$ cat config.mk
export PLATFORM = ihp-sg13g2
export DESIGN_NAME = imm_gen_pipe
export DESIGN_NICKNAME = d
export VERILOG_FILES = /design/src/rtl/imm_gen_pkg.sv /design/src/rtl/imm_gen_comb.sv /design/src/rtl/imm_gen_pipe.sv
export SDC_FILE = /design/constraint.sdc
export NUM_CORES = 1
export LEC_CHECK = 0
export BUFFER_PORTS_ARGS = -buffer_cell sg13g2_buf_2
export CAP_MARGIN = 30
export CORE_MARGIN = 20
export CORE_UTILIZATION = 41
export CTS_BUF_LIST = sg13g2_buf_4 sg13g2_buf_8 sg13g2_buf_16
export DETAILED_ROUTE_END_ITERATION = 10
export PLACE_DENSITY = 0.91
export SLEW_MARGIN = 20
export SYNTH_ARGS = -nofsm -noshare
export SYNTH_HDL_FRONTEND = slang
export SYNTH_SLANG_ARGS = --single-unit
$ cat constraint.sdc
create_clock -name clk -period 0.9 [get_ports clk]
set_input_delay 0.045 -clock clk [delete_from_list [all_inputs] [get_ports clk]]
set_output_delay 0.045 -clock clk [all_outputs]
set_load 0.01 [all_outputs]
$ cat src/rtl/imm_gen_pkg.sv
// Shared types and constants for the RV32I/RV64I immediate generator.
package imm_gen_pkg;

  typedef enum logic [2:0] {
    FMT_NONE = 3'd0,
    FMT_I    = 3'd1,
    FMT_S    = 3'd2,
    FMT_B    = 3'd3,
    FMT_U    = 3'd4,
    FMT_J    = 3'd5,
    FMT_R    = 3'd6
  } fmt_e;

  localparam logic [6:0] OPC_LOAD   = 7'b0000011;
  localparam logic [6:0] OPC_JALR   = 7'b1100111;
  localparam logic [6:0] OPC_OPIMM  = 7'b0010011;
  localparam logic [6:0] OPC_STORE  = 7'b0100011;
  localparam logic [6:0] OPC_BRANCH = 7'b1100011;
  localparam logic [6:0] OPC_LUI    = 7'b0110111;
  localparam logic [6:0] OPC_AUIPC  = 7'b0010111;
  localparam logic [6:0] OPC_JAL    = 7'b1101111;
  localparam logic [6:0] OPC_OP     = 7'b0110011;

  localparam logic [2:0] F3_SLLI = 3'b001;
  localparam logic [2:0] F3_SRXI = 3'b101;

  // Widen a 32-bit immediate to the largest supported XLEN; callers slice down.
  function automatic logic [63:0] sext(input logic [31:0] v);
    return {{32{v[31]}}, v};
  endfunction

endpackage

$ cat src/rtl/imm_gen_comb.sv
// Purely combinational RV32I/RV64I immediate decode: instr -> imm, format tag, illegal flag.
module imm_gen_comb
  import imm_gen_pkg::*;
#(
  parameter int unsigned XLEN = 32
) (
  input  logic [31:0]     instr_i,
  output logic [XLEN-1:0] imm_o,
  output fmt_e            fmt_o,
  output logic            illegal_o
);

  logic [6:0]      opc;
  logic [2:0]      funct3;
  logic [31:0]     raw;
  logic [63:0]     wide;
  logic [XLEN-1:0] shamt;
  logic            use_shamt;

  assign opc    = instr_i[6:0];
  assign funct3 = instr_i[14:12];

  // Every format is first assembled as a 32-bit word already sign-filled from instr[31].
  always_comb begin
    raw       = '0;
    fmt_o     = FMT_NONE;
    illegal_o = 1'b0;
    use_shamt = 1'b0;
    case (opc)
      OPC_LOAD, OPC_JALR: begin
        raw   = {{20{instr_i[31]}}, instr_i[31:20]};
        fmt_o = FMT_I;
      end
      OPC_OPIMM: begin
        raw       = {{20{instr_i[31]}}, instr_i[31:20]};
        fmt_o     = FMT_I;
        use_shamt = (funct3 == F3_SLLI) || (funct3 == F3_SRXI);
      end
      OPC_STORE: begin
        raw   = {{20{instr_i[31]}}, instr_i[31:25], instr_i[11:7]};
        fmt_o = FMT_S;
      end
      OPC_BRANCH: begin
        raw   = {{19{instr_i[31]}}, instr_i[31], instr_i[7], instr_i[30:25],
                 instr_i[11:8], 1'b0};
        fmt_o = FMT_B;
      end
      OPC_LUI, OPC_AUIPC: begin
        raw   = {instr_i[31:12], 12'b0};
        fmt_o = FMT_U;
      end
      OPC_JAL: begin
        raw   = {{11{instr_i[31]}}, instr_i[31], instr_i[19:12], instr_i[20],
                 instr_i[30:21], 1'b0};
        fmt_o = FMT_J;
      end
      OPC_OP: begin
        fmt_o = FMT_R;
      end
      default: begin
        illegal_o = 1'b1;
      end
    endcase
  end

  always_comb begin
    shamt = '0;
    if (XLEN == 64) begin
      shamt[5:0] = instr_i[25:20];
    end else begin
      shamt[4:0] = instr_i[24:20];
    end
  end

  assign wide  = sext(raw);
  assign imm_o = use_shamt ? shamt : wide[XLEN-1:0];

endmodule

$ cat src/rtl/imm_gen_pipe.sv
// Registered immediate generator with valid/ready handshake, stall hold and flush.
// Optional PC-relative target adder enabled by defining IMM_GEN_TARGET_EN.
module imm_gen_pipe
  import imm_gen_pkg::*;
#(
  parameter int unsigned XLEN = 32,
  parameter int unsigned PC_W = 32
) (
  input  logic            clk,
  input  logic            reset,
  input  logic            in_valid,
  output logic            in_ready,
  input  logic [31:0]     instr_in,
  input  logic [PC_W-1:0] pc_in,
  input  logic            flush,
  output logic            out_valid,
  input  logic            out_ready,
  output logic [XLEN-1:0] imm_out,
  output fmt_e            fmt_out,
  output logic            illegal_out,
  output logic [PC_W-1:0] target_out
);

  logic [XLEN-1:0] dec_imm;
  fmt_e            dec_fmt;
  logic            dec_ill;

  imm_gen_comb #(.XLEN(XLEN)) u_dec (
    .instr_i   (instr_in),
    .imm_o     (dec_imm),
    .fmt_o     (dec_fmt),
    .illegal_o (dec_ill)
  );

  logic            valid_q, valid_d;
  logic [XLEN-1:0] imm_q, imm_d;
  fmt_e            fmt_q, fmt_d;
  logic            ill_q, ill_d;
  logic            accept, load;

  assign in_ready = !valid_q || out_ready;
  assign accept   = in_valid && in_ready;

  // Flush wins over a simultaneous accept; payload registers are left untouched on a kill.
  always_comb begin
    valid_d = valid_q;
    load    = 1'b0;
    if (flush) begin
      valid_d = 1'b0;
    end else if (accept) begin
      valid_d = 1'b1;
      load    = 1'b1;
    end else if (out_ready) begin
      valid_d = 1'b0;
    end
  end

  always_comb begin
    imm_d = imm_q;
    fmt_d = fmt_q;
    ill_d = ill_q;
    if (load) begin
      imm_d = dec_imm;
      fmt_d = dec_fmt;
      ill_d = dec_ill;
    end
  end

  always_ff @(posedge clk) begin
    if (reset) begin
      valid_q <= 1'b0;
      imm_q   <= '0;
      fmt_q   <= FMT_NONE;
      ill_q   <= 1'b0;
    end else begin
      valid_q <= valid_d;
      imm_q   <= imm_d;
      fmt_q   <= fmt_d;
      ill_q   <= ill_d;
    end
  end

  assign out_valid   = valid_q;
  assign imm_out     = imm_q;
  assign fmt_out     = fmt_q;
  assign illegal_out = ill_q;

`ifdef IMM_GEN_TARGET_EN
  logic [PC_W-1:0] imm_pc;
  logic [PC_W-1:0] target_q, target_d;

  generate
    if (PC_W <= XLEN) begin : g_imm_trunc
      assign imm_pc = dec_imm[PC_W-1:0];
    end else begin : g_imm_ext
      assign imm_pc = {{(PC_W-XLEN){dec_imm[XLEN-1]}}, dec_imm};
    end
  endgenerate

  always_comb begin
    target_d = target_q;
    if (load) begin
      target_d = pc_in + imm_pc;
    end
  end

  always_ff @(posedge clk) begin
    if (reset) begin
      target_q <= '0;
    end else begin
      target_q <= target_d;
    end
  end

  assign target_out = target_q;
`else
  logic unused_pc;
  assign unused_pc  = ^pc_in;
  assign target_out = '0;
`endif

endmodule
# Word-level counts from Yosys, hierarchy flattened
# Cells that the tools add are included.
# word_totals
regBits	37
out_inout_bits	70
# op_classes
n_eq_ne	11
mux	9
n_reduce_logical	9
# ops
op	count
$pmux 32 s5	1
$mux 32	1
$eq 7x6->1 const B	3
$eq 7x7->1 const B	3
$pmux 3 s6	1
$eq 7x5->1 const B	2
$reduce_or 9->1	1
$eq 7x2->1 const B	1
$mux 1	6
$reduce_or 2->1	2
$eq 3x1->1 const B	1
$eq 3x3->1 const B	1
$reduce_or 3->1	1
$logic_or 1x1->1	2
$reduce_bool 2->1	1
$logic_and 1x1->1	1
$logic_not 1->1	1

# Depth between registers and ports, before layout
# Gate-level depths: netlist (run 1).
# logic_depth
depth_word	5
depth_mapped	7

# Hierarchy
# Synthesis (run 1) repeated with hierarchy kept, for this count alone.
# unflattened
cells_unflattened	328
area_unflattened_um2	4898.8
# by_module_without_submodules
module	instances	cells_per_inst	area_each_um2	seq_area_each_um2
imm_gen_pipe	1	197	3652.4	1812.6
imm_gen_comb	1	131	1246.4	0.0

# Least setup slack after synthesis (run 1)
# OpenSTA, ideal clock, no wires.
# synth_path
path_kind	reg-to-reg
from	register valid_q, in the netlist out_valid
to	register imm_q[31], in the netlist imm_out[31]
setup_time_ps	117
arrival_ps	873
required_ps	783
setup_slack_ps	-90
stages_incl_launch_ff	6
period_less_slack_ps	990
cell_sequence	dfrbpq_1 -> nor2b_1 -> nor3_1 -> nor2_1 -> buf_1 -> a21o_1
# synth_between
elab_chain_cells	5
# synth_lines
element	line	rtl
start: declaration	imm_gen_pipe.sv:35	logic valid_q, valid_d;
start signal: assignment	imm_gen_pipe.sv:76	valid_q <= valid_d;
$logic_not 1->1	imm_gen_pipe.sv:41	assign in_ready = !valid_q || out_ready;
$logic_or 1x1->1	imm_gen_pipe.sv:41	
$logic_and 1x1->1	imm_gen_pipe.sv:42	assign accept = in_valid && in_ready;
$mux 1	imm_gen_pipe.sv:50	end else if (accept) begin
$mux 1	imm_gen_pipe.sv:48	if (flush) begin
end signal: assignment	imm_gen_pipe.sv:77	imm_q <= imm_d;
end: declaration	imm_gen_pipe.sv:36	logic [XLEN-1:0] imm_q, imm_d;
# Every way passes these cells.
# A chain may end at the register's enable or synchronous reset.

# Worst setup path in the final report (run 1)
# layout_path
from	register valid_q, in the netlist out_valid
to	register imm_q[24], in the netlist imm_out[24]
# Same word-level chain as after synthesis.

==> run metrics, run 1 <==
CTS sink cnt=37; Mean Syn Cell Area=15.4 um2; CTS Buf Count=9; die area=0.0181 mm2; synth warn=1; Pwr Density=645 mW/mm2; Leakage=236 nW; maximum clock frequency=1030 MHz; WP data required=0.99 ns; layout cell share with drive strength beyond 1=32.7%; clock transition at the registers of the reported paths=0.04 ns; area grow syn2layout=44.8%; failing checks=negative setup slack; first-pass GRT wire length=14300 um; total global routing overflow=0; HPWL Detailed=7770 um; CTS root buf=buf_4; WL/cell=24.1 um; Slew Limit Headroom=87.5%; Worst path slowest cell=dfrbpq_1; Tcrit/Tclk final=107%; Seq cells post-synth=37; Worst VDD drop=4.78 mV; DR vias=2074; Int Pwr=2.81 mW; Post-Syn Area=0.00366 mm2; antenna diode count=0; largest net degree at the start of global routing=9; TritonCTS clock tree=built; core area=0.00853 mm2; critical path, cell by cell=nor2b_2 -> buf_2 -> nor3_2 -> buf_8 -> and2_1 -> a22oi_1 -> o21ai_1; initial antenna violation count=0; Final min period=0.966 ns; switch share=17.7%; final hold violations=0; CP arrival=1.06 ns; post-route ant nets=0; die outline width=134 um; dpl cell area=0.00485 mm2; max-fanout violation count=0; nature of the critical path startpoint=register; Psw=0.604 mW; DRT Wirelength=9680 um; number of iterations in the first detailed-routing pass=4; DRC=0; routability cong.=0.552; Max Cap Viol=0; Vias per Instance=5.17; CTS max path bufs=2; sequential power share=66.5%; Initial Util=42.8%; Largest stage delay, worst path=0.18 ns; Comb power frac=11.3%; Crit Path Category=register to register; RSZ-0062 raised after global routing=yes; Cell variety after synth=28; num tapcells=0; die height=134 um; status=complete, but fails checks; Seq/Total Area, Yosys=49.6%; Initial DRC Count=171; Slew @ Worst Pin=0.315 ns; Buf/Inv on CP=2; IO Count=139; Yosys top cell area share=49.6%; Worst Slack Setup Final=-0.0664 ns; final std cells w/o fill=401; CP delay by family, top=simple AND/OR/NAND/NOR gates; Design Area, Final=0.00529 mm2; Synth area leader=dfrbpq_1; HP Class=input pin to register; Fillers=453; GRT Total Usage=7.42%; worst skew pair latency=0.23 ns; crit end category=register; Port Buffers=74; Nets=469; row cnt=24; WHS=0.0211 ns; vias in the first global route=2118; Crit Path Max Fanout=6; Max Slew Vio Count=0; power share of the clock group=22.2%; CTS HTree Levels=3; clk_skew=0.00465 ns; Mapped Cells=238; synth top area cells=dfrbpq_1 (50%), o21ai_1 (6.9%), buf_1 (6.8%), nor2_1 (4.4%), nand2_1 (4.2%); Final setup violation count=30; post-placement cell count=377
flip-flops by register name, summed over array words and instances (netlist names):
| signal | cells |
|---|---|
| illegal_out | 1 |
| out_valid | 1 |
| fmt_out | 3 |
| imm_out | 32 |
metal layers:
metal	up-vias	global-route usage, %	share of wire (%)	routed length, um
Metal3	69	10.7	42	4050
Metal4	0	0.478	4.0	387
Metal5	-	0	0	0
Metal1	1065	-	-	-
Metal2	940	19.8	54	5250
stage by stage:
| stage | setup TNS, ns | utilization [%] | worst slack [ns] | power, mW |
|---|---|---|---|---|
| floorplan | -0.219 | - | -0.0212 | 2.50 |
| global placement | -2.85 | 56.9 | -0.111 | 2.60 |
| detailed placement | -4.38 | 56.9 | -0.179 | 2.61 |
| CTS | -0.804 | 60.8 | -0.0628 | 3.40 |
| global route | -3.13 | 62.0 | -0.129 | 3.53 |
| finish | -1.01 | 62.0 | -0.0664 | 3.41 |
cell usage in the layout (no fill, tap or decap), types with 7 or more instances in the layout:
cell type,netlist,final
nand2_1,21,21
a21oi_1,8,8
a221oi_1,7,7
buf_2,2,84
nor3_2,1,9
o21ai_1,28,28
buf_8,4,10
tielo,1,32
buf_4,3,14
a22oi_1,12,12
dfrbpq_1,37,37
nor2_1,22,13
nor2_2,0,9
buf_1,34,29
inv_1,12,14
tiehi,1,37
power by group through the flow:
stage | Clock (mW) | Sequential, mW | Combinational [mW]
floorplan | 0 | 2.30 | 0.198
global placement | 0 | 2.30 | 0.305
detailed placement | 0 | 2.30 | 0.315
CTS | 0.783 | 2.27 | 0.350
global route | 0.841 | 2.27 | 0.422
finish | 0.756 | 2.27 | 0.386
worst reg2reg max path, stage delays in order, from the launching register on:
cell	delay (ns)
dfrbpq_1	0.18
nor2b_2	0.09
buf_2	0.08
nor3_2	0.13
buf_8	0.13
and2_1	0.08
a22oi_1	0.05
o21ai_1	0.10
worst paths after layout:
check             cells past startpoint  slack [ns]           to    startpoint
setup / recovery                      7       -0.07  imm_out[24]     out_valid
hold / removal                        3        0.02   imm_out[5]  instr_in[25]
setup reg to reg                      7       -0.07  imm_out[24]     out_valid
hold reg to reg                       2        0.29   imm_out[5]    imm_out[5]
cell families (layout without fill, tap and decap cells):
logic type             after synthesis  count (layout)  share of synthesized area, %
flip-flops                          37              37                          49.6
other                                2              69                         0.397
AND/OR/NAND/NOR                     84              84                          20.1
AO/OA/AOI/OAI                       57              57                          16.0
buffers and inverters               58             154                          14.0
final cells by class:
type                            count  area [um2]  area share [%]
Sequential cell                    37        1810            34.2
Multi-Input combinational cell    141        1420            26.9
Timing Repair Buffer              130        1340            25.4
Tie cell                           69         501            9.46
Clock buffer                        9         131            2.47
Inverter                           12        67.1            1.27
Clock inverter                      3        16.3           0.309
cells in the mapped netlist:
library cell   number
nor3_2              1
tielo               1
nand2b_1            1
inv_1              12
nor4_2              1
nor2b_1             5
buf_4               3
a21o_1              2
buf_1              34
a221oi_1            7
nor2_1             22
a21oi_1             8
nand3b_1            4
and2_1              5
tiehi               1
nor4_1              4
nand3_1             2
or2_1               3
nand2_1            21
buf_2               2
a22oi_1            12
or3_1               2
nor3_1             13
dlygate4sd1_1       1
o21ai_1            28
buf_8               4
dlygate4sd2_1       2
dfrbpq_1           37
repair_timing:
| action | CTS | global route |
|---|---|---|
| setup buffers | 11 | 1 |
| gates resized for setup | 16 | 14 |
| hold buffers | 1 | 0 |
| setup endpoints to repair | 35 | 36 |
| endpoints found under the hold margin | 1 | 0 |
| pin swaps | 16 | 19 |
(Power assumes the default switching activity.)
==> run 2, diff against run 1 <==
Settings changed: SKIP_CTS_REPAIR_TIMING set to 1.
==> run 2 against run 1 <==
  * The flow still finishes with violations (negative setup slack)
  * Non-clock buffer count decreased by 1
  * Core utilization decreased by 0.81 points
  * Maximum frequency decreased by 1.3%
  * Sequential share of layout area increased by 0.45 points
  * Critical path depth increased by 1
  * Clock power decreased by 1%
  * Setup slack got worse by 0.013 ns
  * Final area decreased by 1.3%
  * Combinational power decreased by 4%
  * Sequential cell count unchanged
  * Total power decreased by 0.80%
  * Highest routed layer unchanged
==> run metrics, run 2 (same netlist as run 1, synthesis figures left out) <==
Port Buffers=74 (unchanged); die outline width=134 um (unchanged); post-placement cell count=377 (unchanged); Setup TNS=-0.894 ns (+0.117 ns); Buf/Inv on CP=3 (+1); status=complete, but fails checks; row cnt=24 (unchanged); clock transition at the registers of the reported paths=0.04 ns (about the same); HPWL Detailed=7770 um (unchanged); area of the multi-input gates=0.00139 mm2 (-2.0%); Storage cell area=0.00181 mm2 (unchanged); dpl cell area=0.00485 mm2 (unchanged); layout cell share with drive strength beyond 1=30.8% (-1.9 points); antenna diode count=0 (unchanged); Largest register FFs=32 (unchanged); die height=134 um (unchanged); total global routing overflow=0 (unchanged); failing checks=negative setup slack; CTS HTree Levels=3 (unchanged); GRT Total Usage=7.18% (-0.24 points); maximum clock frequency=1020 MHz (-1.3%); Vias per Instance=5.10 (-1.4%); Initial DRC Count=172 (+0.58%); die area=0.0181 mm2 (unchanged); Worst Slack Setup Final=-0.0792 ns (-0.0128 ns); Crit Path Max Fanout=8 (+2); crit end category=register; first-pass GRT wire length=13800 um (-3.5%); DR vias=2039 (-1.7%); final hold violations=0 (unchanged); Fillers=460 (+1.5%); routability cong.=0.552 (unchanged); post-route ant nets=0 (unchanged); Tcrit/Tclk final=109% (+1.4 points); nature of the critical path startpoint=register; most frequent cells in the layout=buf_2 (82), dfrbpq_1 (37), tiehi (37); Max Slew Vio Count=0 (unchanged); Worst VDD drop=4.78 mV (about the same); WL/cell=23.8 um (-1.5%); Slew @ Worst Pin=0.305 ns (-0.0100 ns); largest net degree at the start of global routing=9 (unchanged); TritonCTS clock tree=built; critical path, cell by cell=nor2b_2 -> inv_2 -> nand3b_1 -> buf_4 -> buf_8 -> nor2_2 -> a22oi_1 -> o21ai_1; Design Area, Final=0.00522 mm2 (-1.3%); most common cell after layout, fill and taps aside=buf_2; DRC=0 (unchanged); Max Cap Viol=0 (unchanged); Pwr Density=648 mW/mm2 (+0.51%); Final min period=0.979 ns (+0.0128 ns); Nets=468 (-0.21%); num tapcells=0 (unchanged); area grow syn2layout=42.9%; Final setup violation count=27 (-10%); Crit Path Category=register to register; CTS root buf=buf_4; CTS max path bufs=2 (unchanged); Largest stage delay, worst path=0.18 ns (about the same); final std cells w/o fill=400 (-0.25%); Worst path slowest cell=dfrbpq_1; initial antenna violation count=0 (unchanged); Initial Util=42.8% (unchanged); CTS sink cnt=37 (unchanged); WP data required=1.00 ns (about the same); RSZ-0062 raised after global routing=yes; core area=0.00853 mm2 (unchanged); DRT Wirelength=9510 um (-1.7%); vias in the first global route=2058 (-2.8%); max-fanout violation count=0 (unchanged); Slew Limit Headroom=87.9% (+0.40 points); CP delay by family, top=simple AND/OR/NAND/NOR gates; IO Count=139 (unchanged); CP arrival=1.08 ns (+0.02 ns); HP Class=input pin to register; number of iterations in the first detailed-routing pass=4 (unchanged); clk_skew=0.00452 ns (-0.000126 ns); worst skew pair latency=0.22 ns (about the same); Leakage=238 nW (+0.95%); CTS Buf Count=9 (unchanged)
==> run 2: cell count changes in the layout (fill, tap and decap cells not counted), sizes merged <==
cell  before  now
buf      138  137
==> run 2: layout make-up <==
type                            count  share of cell area (%)
Sequential cell                    37                    34.7
Multi-Input combinational cell    141                    26.7
Timing Repair Buffer              129                    24.9
Tie cell                           69                    9.59
Clock buffer                        9                    2.50
Inverter                           12                    1.29
Clock inverter                      3                   0.313
==> run 2: power by group <==
group / internal, mW / total [mW] / switching, mW
logic: 0.164 / 0.369 / 0.205
clock network: 0.376 / 0.746 / 0.370
registers: 2.26 / 2.27 / 0.0101
total: 2.80 / 3.39 / 0.585
==> run 2: per-stage QoR <==
step                setup WS, ns  util (%)  hold slack [ns]  power, mW
finish                   -0.0792      61.2           0.0171       3.39
CTS                      -0.0858      58.6         -0.00505       3.37
global route              -0.140      61.2         0.000282       3.52
global placement          -0.111      56.9            0.239       2.60
floorplan                -0.0212         -            0.159       2.50
detailed placement        -0.179      56.9            0.243       2.61
==> run 2: final timing paths <==
kind	end	start	cells past startpoint	slack (ns)
setup / recovery	imm_out[30]	out_valid	8	-0.08
hold / removal	imm_out[9]	instr_in[29]	3	0.02
hold reg to reg	imm_out[6]	imm_out[6]	2	0.29
setup reg to reg	imm_out[30]	out_valid	8	-0.08
==> run 2: layer usage <==
metal | routed length [um] | up-vias | GRT usage [%]
Metal3 | 3970 | 88 | 10.5
Metal5 | 0 | - | 0
Metal1 | - | 1067 | -
Metal2 | 4820 | 884 | 19.0
Metal4 | 729 | 0 | 0.398
==> run 2: worst min-delay path: stages <==
cell,delay (ns)
buf_2,0.06
inv_1,0.04
o21ai_1,0.06
==> run 3, diff against run 2 <==
Settings changed: CELL_PAD_IN_SITES_DETAIL_PLACEMENT set to 0, CELL_PAD_IN_SITES_GLOBAL_PLACEMENT set to 1, CORE_UTILIZATION 41 to 29, PLACE_DENSITY 0.91 to 0.88.
==> run 3 against run 2 <==
  * The flow still finishes with violations (negative setup slack)
  * Final area rose by 1.9%
  * Via count fell by 7.4%
  * Hold slack got worse by 0.0023 ns
  * Register-to-register slack barely moved
  * Sequential cell count did not move
  * Sequential share of layout area fell by 0.66 points
  * Non-clock buffer count fell by 2
  * Clock power rose by 0.5%
  * Total power rose by 0.75%
  * Largest power group unchanged
  * First-iteration DRC count fell by 76%
  * Sequential power barely moved
  * Maximum frequency barely moved
==> run metrics, run 3 (same netlist as run 1, synthesis figures left out) <==
CTS sink cnt=37 (unchanged); CTS root buf=buf_4; Int Pwr=2.82 mW (+0.63%); Tcrit/Tclk final=109% (about the same); Initial Util=30.9% (-12 points); maximum clock frequency=1020 MHz (about the same); Crit Path Max Fanout=6 (-2); max-fanout violation count=0 (unchanged); RSZ-0062 raised after global routing=yes; Final min period=0.979 ns (-0.000209 ns); Largest register FFs=32 (unchanged); Slew Limit Headroom=89.3% (+1.5 points); row cnt=28 (+17%); most frequent cells in the layout=buf_2 (79), dfrbpq_1 (37), tiehi (37); area grow syn2layout=45.7%; CP arrival=1.08 ns (about the same); GRT Total Usage=5.44% (-1.7 points); Pwr Density=641 mW/mm2 (-1.2%); dpl cell area=0.00488 mm2 (+0.45%); number of iterations in the first detailed-routing pass=4 (unchanged); die outline width=152 um (+13%); worst skew pair latency=0.22 ns (about the same); CTS max path bufs=2 (unchanged); TritonCTS clock tree=built; most common cell after layout, fill and taps aside=buf_2; Nets=466 (-0.43%); core area=0.0118 mm2 (+39%); Max Slew Vio Count=0 (unchanged); power share of the clock group=22.0% (about the same); HP Class=input pin to register; clock transition at the registers of the reported paths=0.04 ns (about the same); sequential power share=66.6% (-0.5 points); switch share=17.4% (+0.095 points); CTS Buf Count=9 (unchanged); Port Buffers=74 (unchanged); Initial DRC Count=41 (-76%); clk_skew=0.00594 ns (+0.00142 ns); DR vias=1888 (-7.4%); HPWL Detailed=7950 um (+2.3%); nature of the critical path startpoint=register; CTS HTree Levels=3 (unchanged); WL/cell=23.3 um (-2.2%); die area=0.0232 mm2 (+28%); routability cong.=0.538 (-2.7%); die height=152 um (+13%); antenna diode count=0 (unchanged); DRT Wirelength=9250 um (-2.7%); layout cell share with drive strength beyond 1=33.9% (+3.2 points); Design Area, Final=0.00533 mm2 (+1.9%); WP data required=1.00 ns (about the same); Max Cap Viol=0 (unchanged); Vias per Instance=4.74 (-6.9%); vias in the first global route=2063 (+0.24%); final hold violations=0 (unchanged); initial antenna violation count=0 (unchanged); largest net degree at the start of global routing=9 (unchanged); DRC=0 (unchanged); Comb power frac=11.4% (+0.5 points); Worst VDD drop=10.3 mV (+120%); crit end category=register; num tapcells=0 (unchanged); Slew @ Worst Pin=0.268 ns (-0.0369 ns); Leakage=435 nW (+82%); post-route ant nets=0 (unchanged); final core utilization=45.0% (-16 points); status=complete, but fails checks; failing checks=negative setup slack; first-pass GRT wire length=13900 um (+0.42%); Worst Slack Setup Final=-0.0790 ns (+0.000209 ns); Crit Path Category=register to register; Psw=0.593 mW (+1.3%); Final setup violation count=35 (+30%); total global routing overflow=0 (unchanged); IO Count=139 (unchanged)
## run 3: cell count changes in the layout (fill, tap and decap cells not counted), sizes merged
cell,delta
buf,-1
dlygate4sd3,-1
## run 3: final cells by class
class / count / area (um2)
timing repair buffer: 127 / 1350
multi-input combinational: 141 / 1440
clock buffer: 9 / 131
sequential: 37 / 1810
clock inverter: 3 / 16.3
tie: 69 / 501
fill: 738 / 6510
inverter: 12 / 67.1
## run 3: worst paths after layout
path	start	end	slack (ns)	depth (start not counted)
worst max-delay path	out_valid	imm_out[3]	-0.08	8
worst min register to register	imm_out[7]	imm_out[7]	0.28	2
worst min-delay path	instr_in[29]	imm_out[9]	0.01	3
worst max register to register	out_valid	imm_out[3]	-0.08	8
## run 3: power by group through the flow
| stage | clock (mW) | sequential (mW) | combinational (mW) |
|---|---|---|---|
| 6_report | 0.750 | 2.27 | 0.388 |
| 2_1_floorplan | 0 | 2.30 | 0.198 |
| 3_5_place_dp | 0 | 2.30 | 0.321 |
| 3_3_place_gp | 0 | 2.30 | 0.317 |
| 5_1_grt | 0.829 | 2.27 | 0.432 |
| 4_1_cts | 0.771 | 2.27 | 0.322 |
## run 3: routing by layer
metal   up-vias  wire (um)  GRT usage, %
Metal4        0         81        0.0783
Metal3       16       4040          8.71
Metal1     1056          -             -
Metal5        -          0             0
Metal2      816       5140          13.5
## run 3: critical path, stage by stage, from the launching register on
cell	delay (ns)
dfrbpq_1	0.18
nor2b_2	0.09
buf_2	0.08
nor3_2	0.13
buf_8	0.12
buf_8	0.07
buf_16	0.06
nor2_2	0.03
nor3_2	0.08
## run 3: metrics by stage
| step | cells | setup WS [ns] | hold slack, ns | power, mW | TNS (ns) |
|---|---|---|---|---|---|
| global placement | 377 | -0.124 | 0.239 | 2.61 | -3.56 |
| CTS | 389 | -0.113 | -0.00220 | 3.36 | -2.64 |
| floorplan | 305 | -0.0212 | 0.159 | 2.50 | -0.219 |
| finish | 398 | -0.0790 | 0.0148 | 3.41 | -1.28 |
| global route | 398 | -0.163 | 0.00773 | 3.53 | -4.28 |
| detailed placement | 377 | -0.163 | 0.236 | 2.62 | -4.33 |
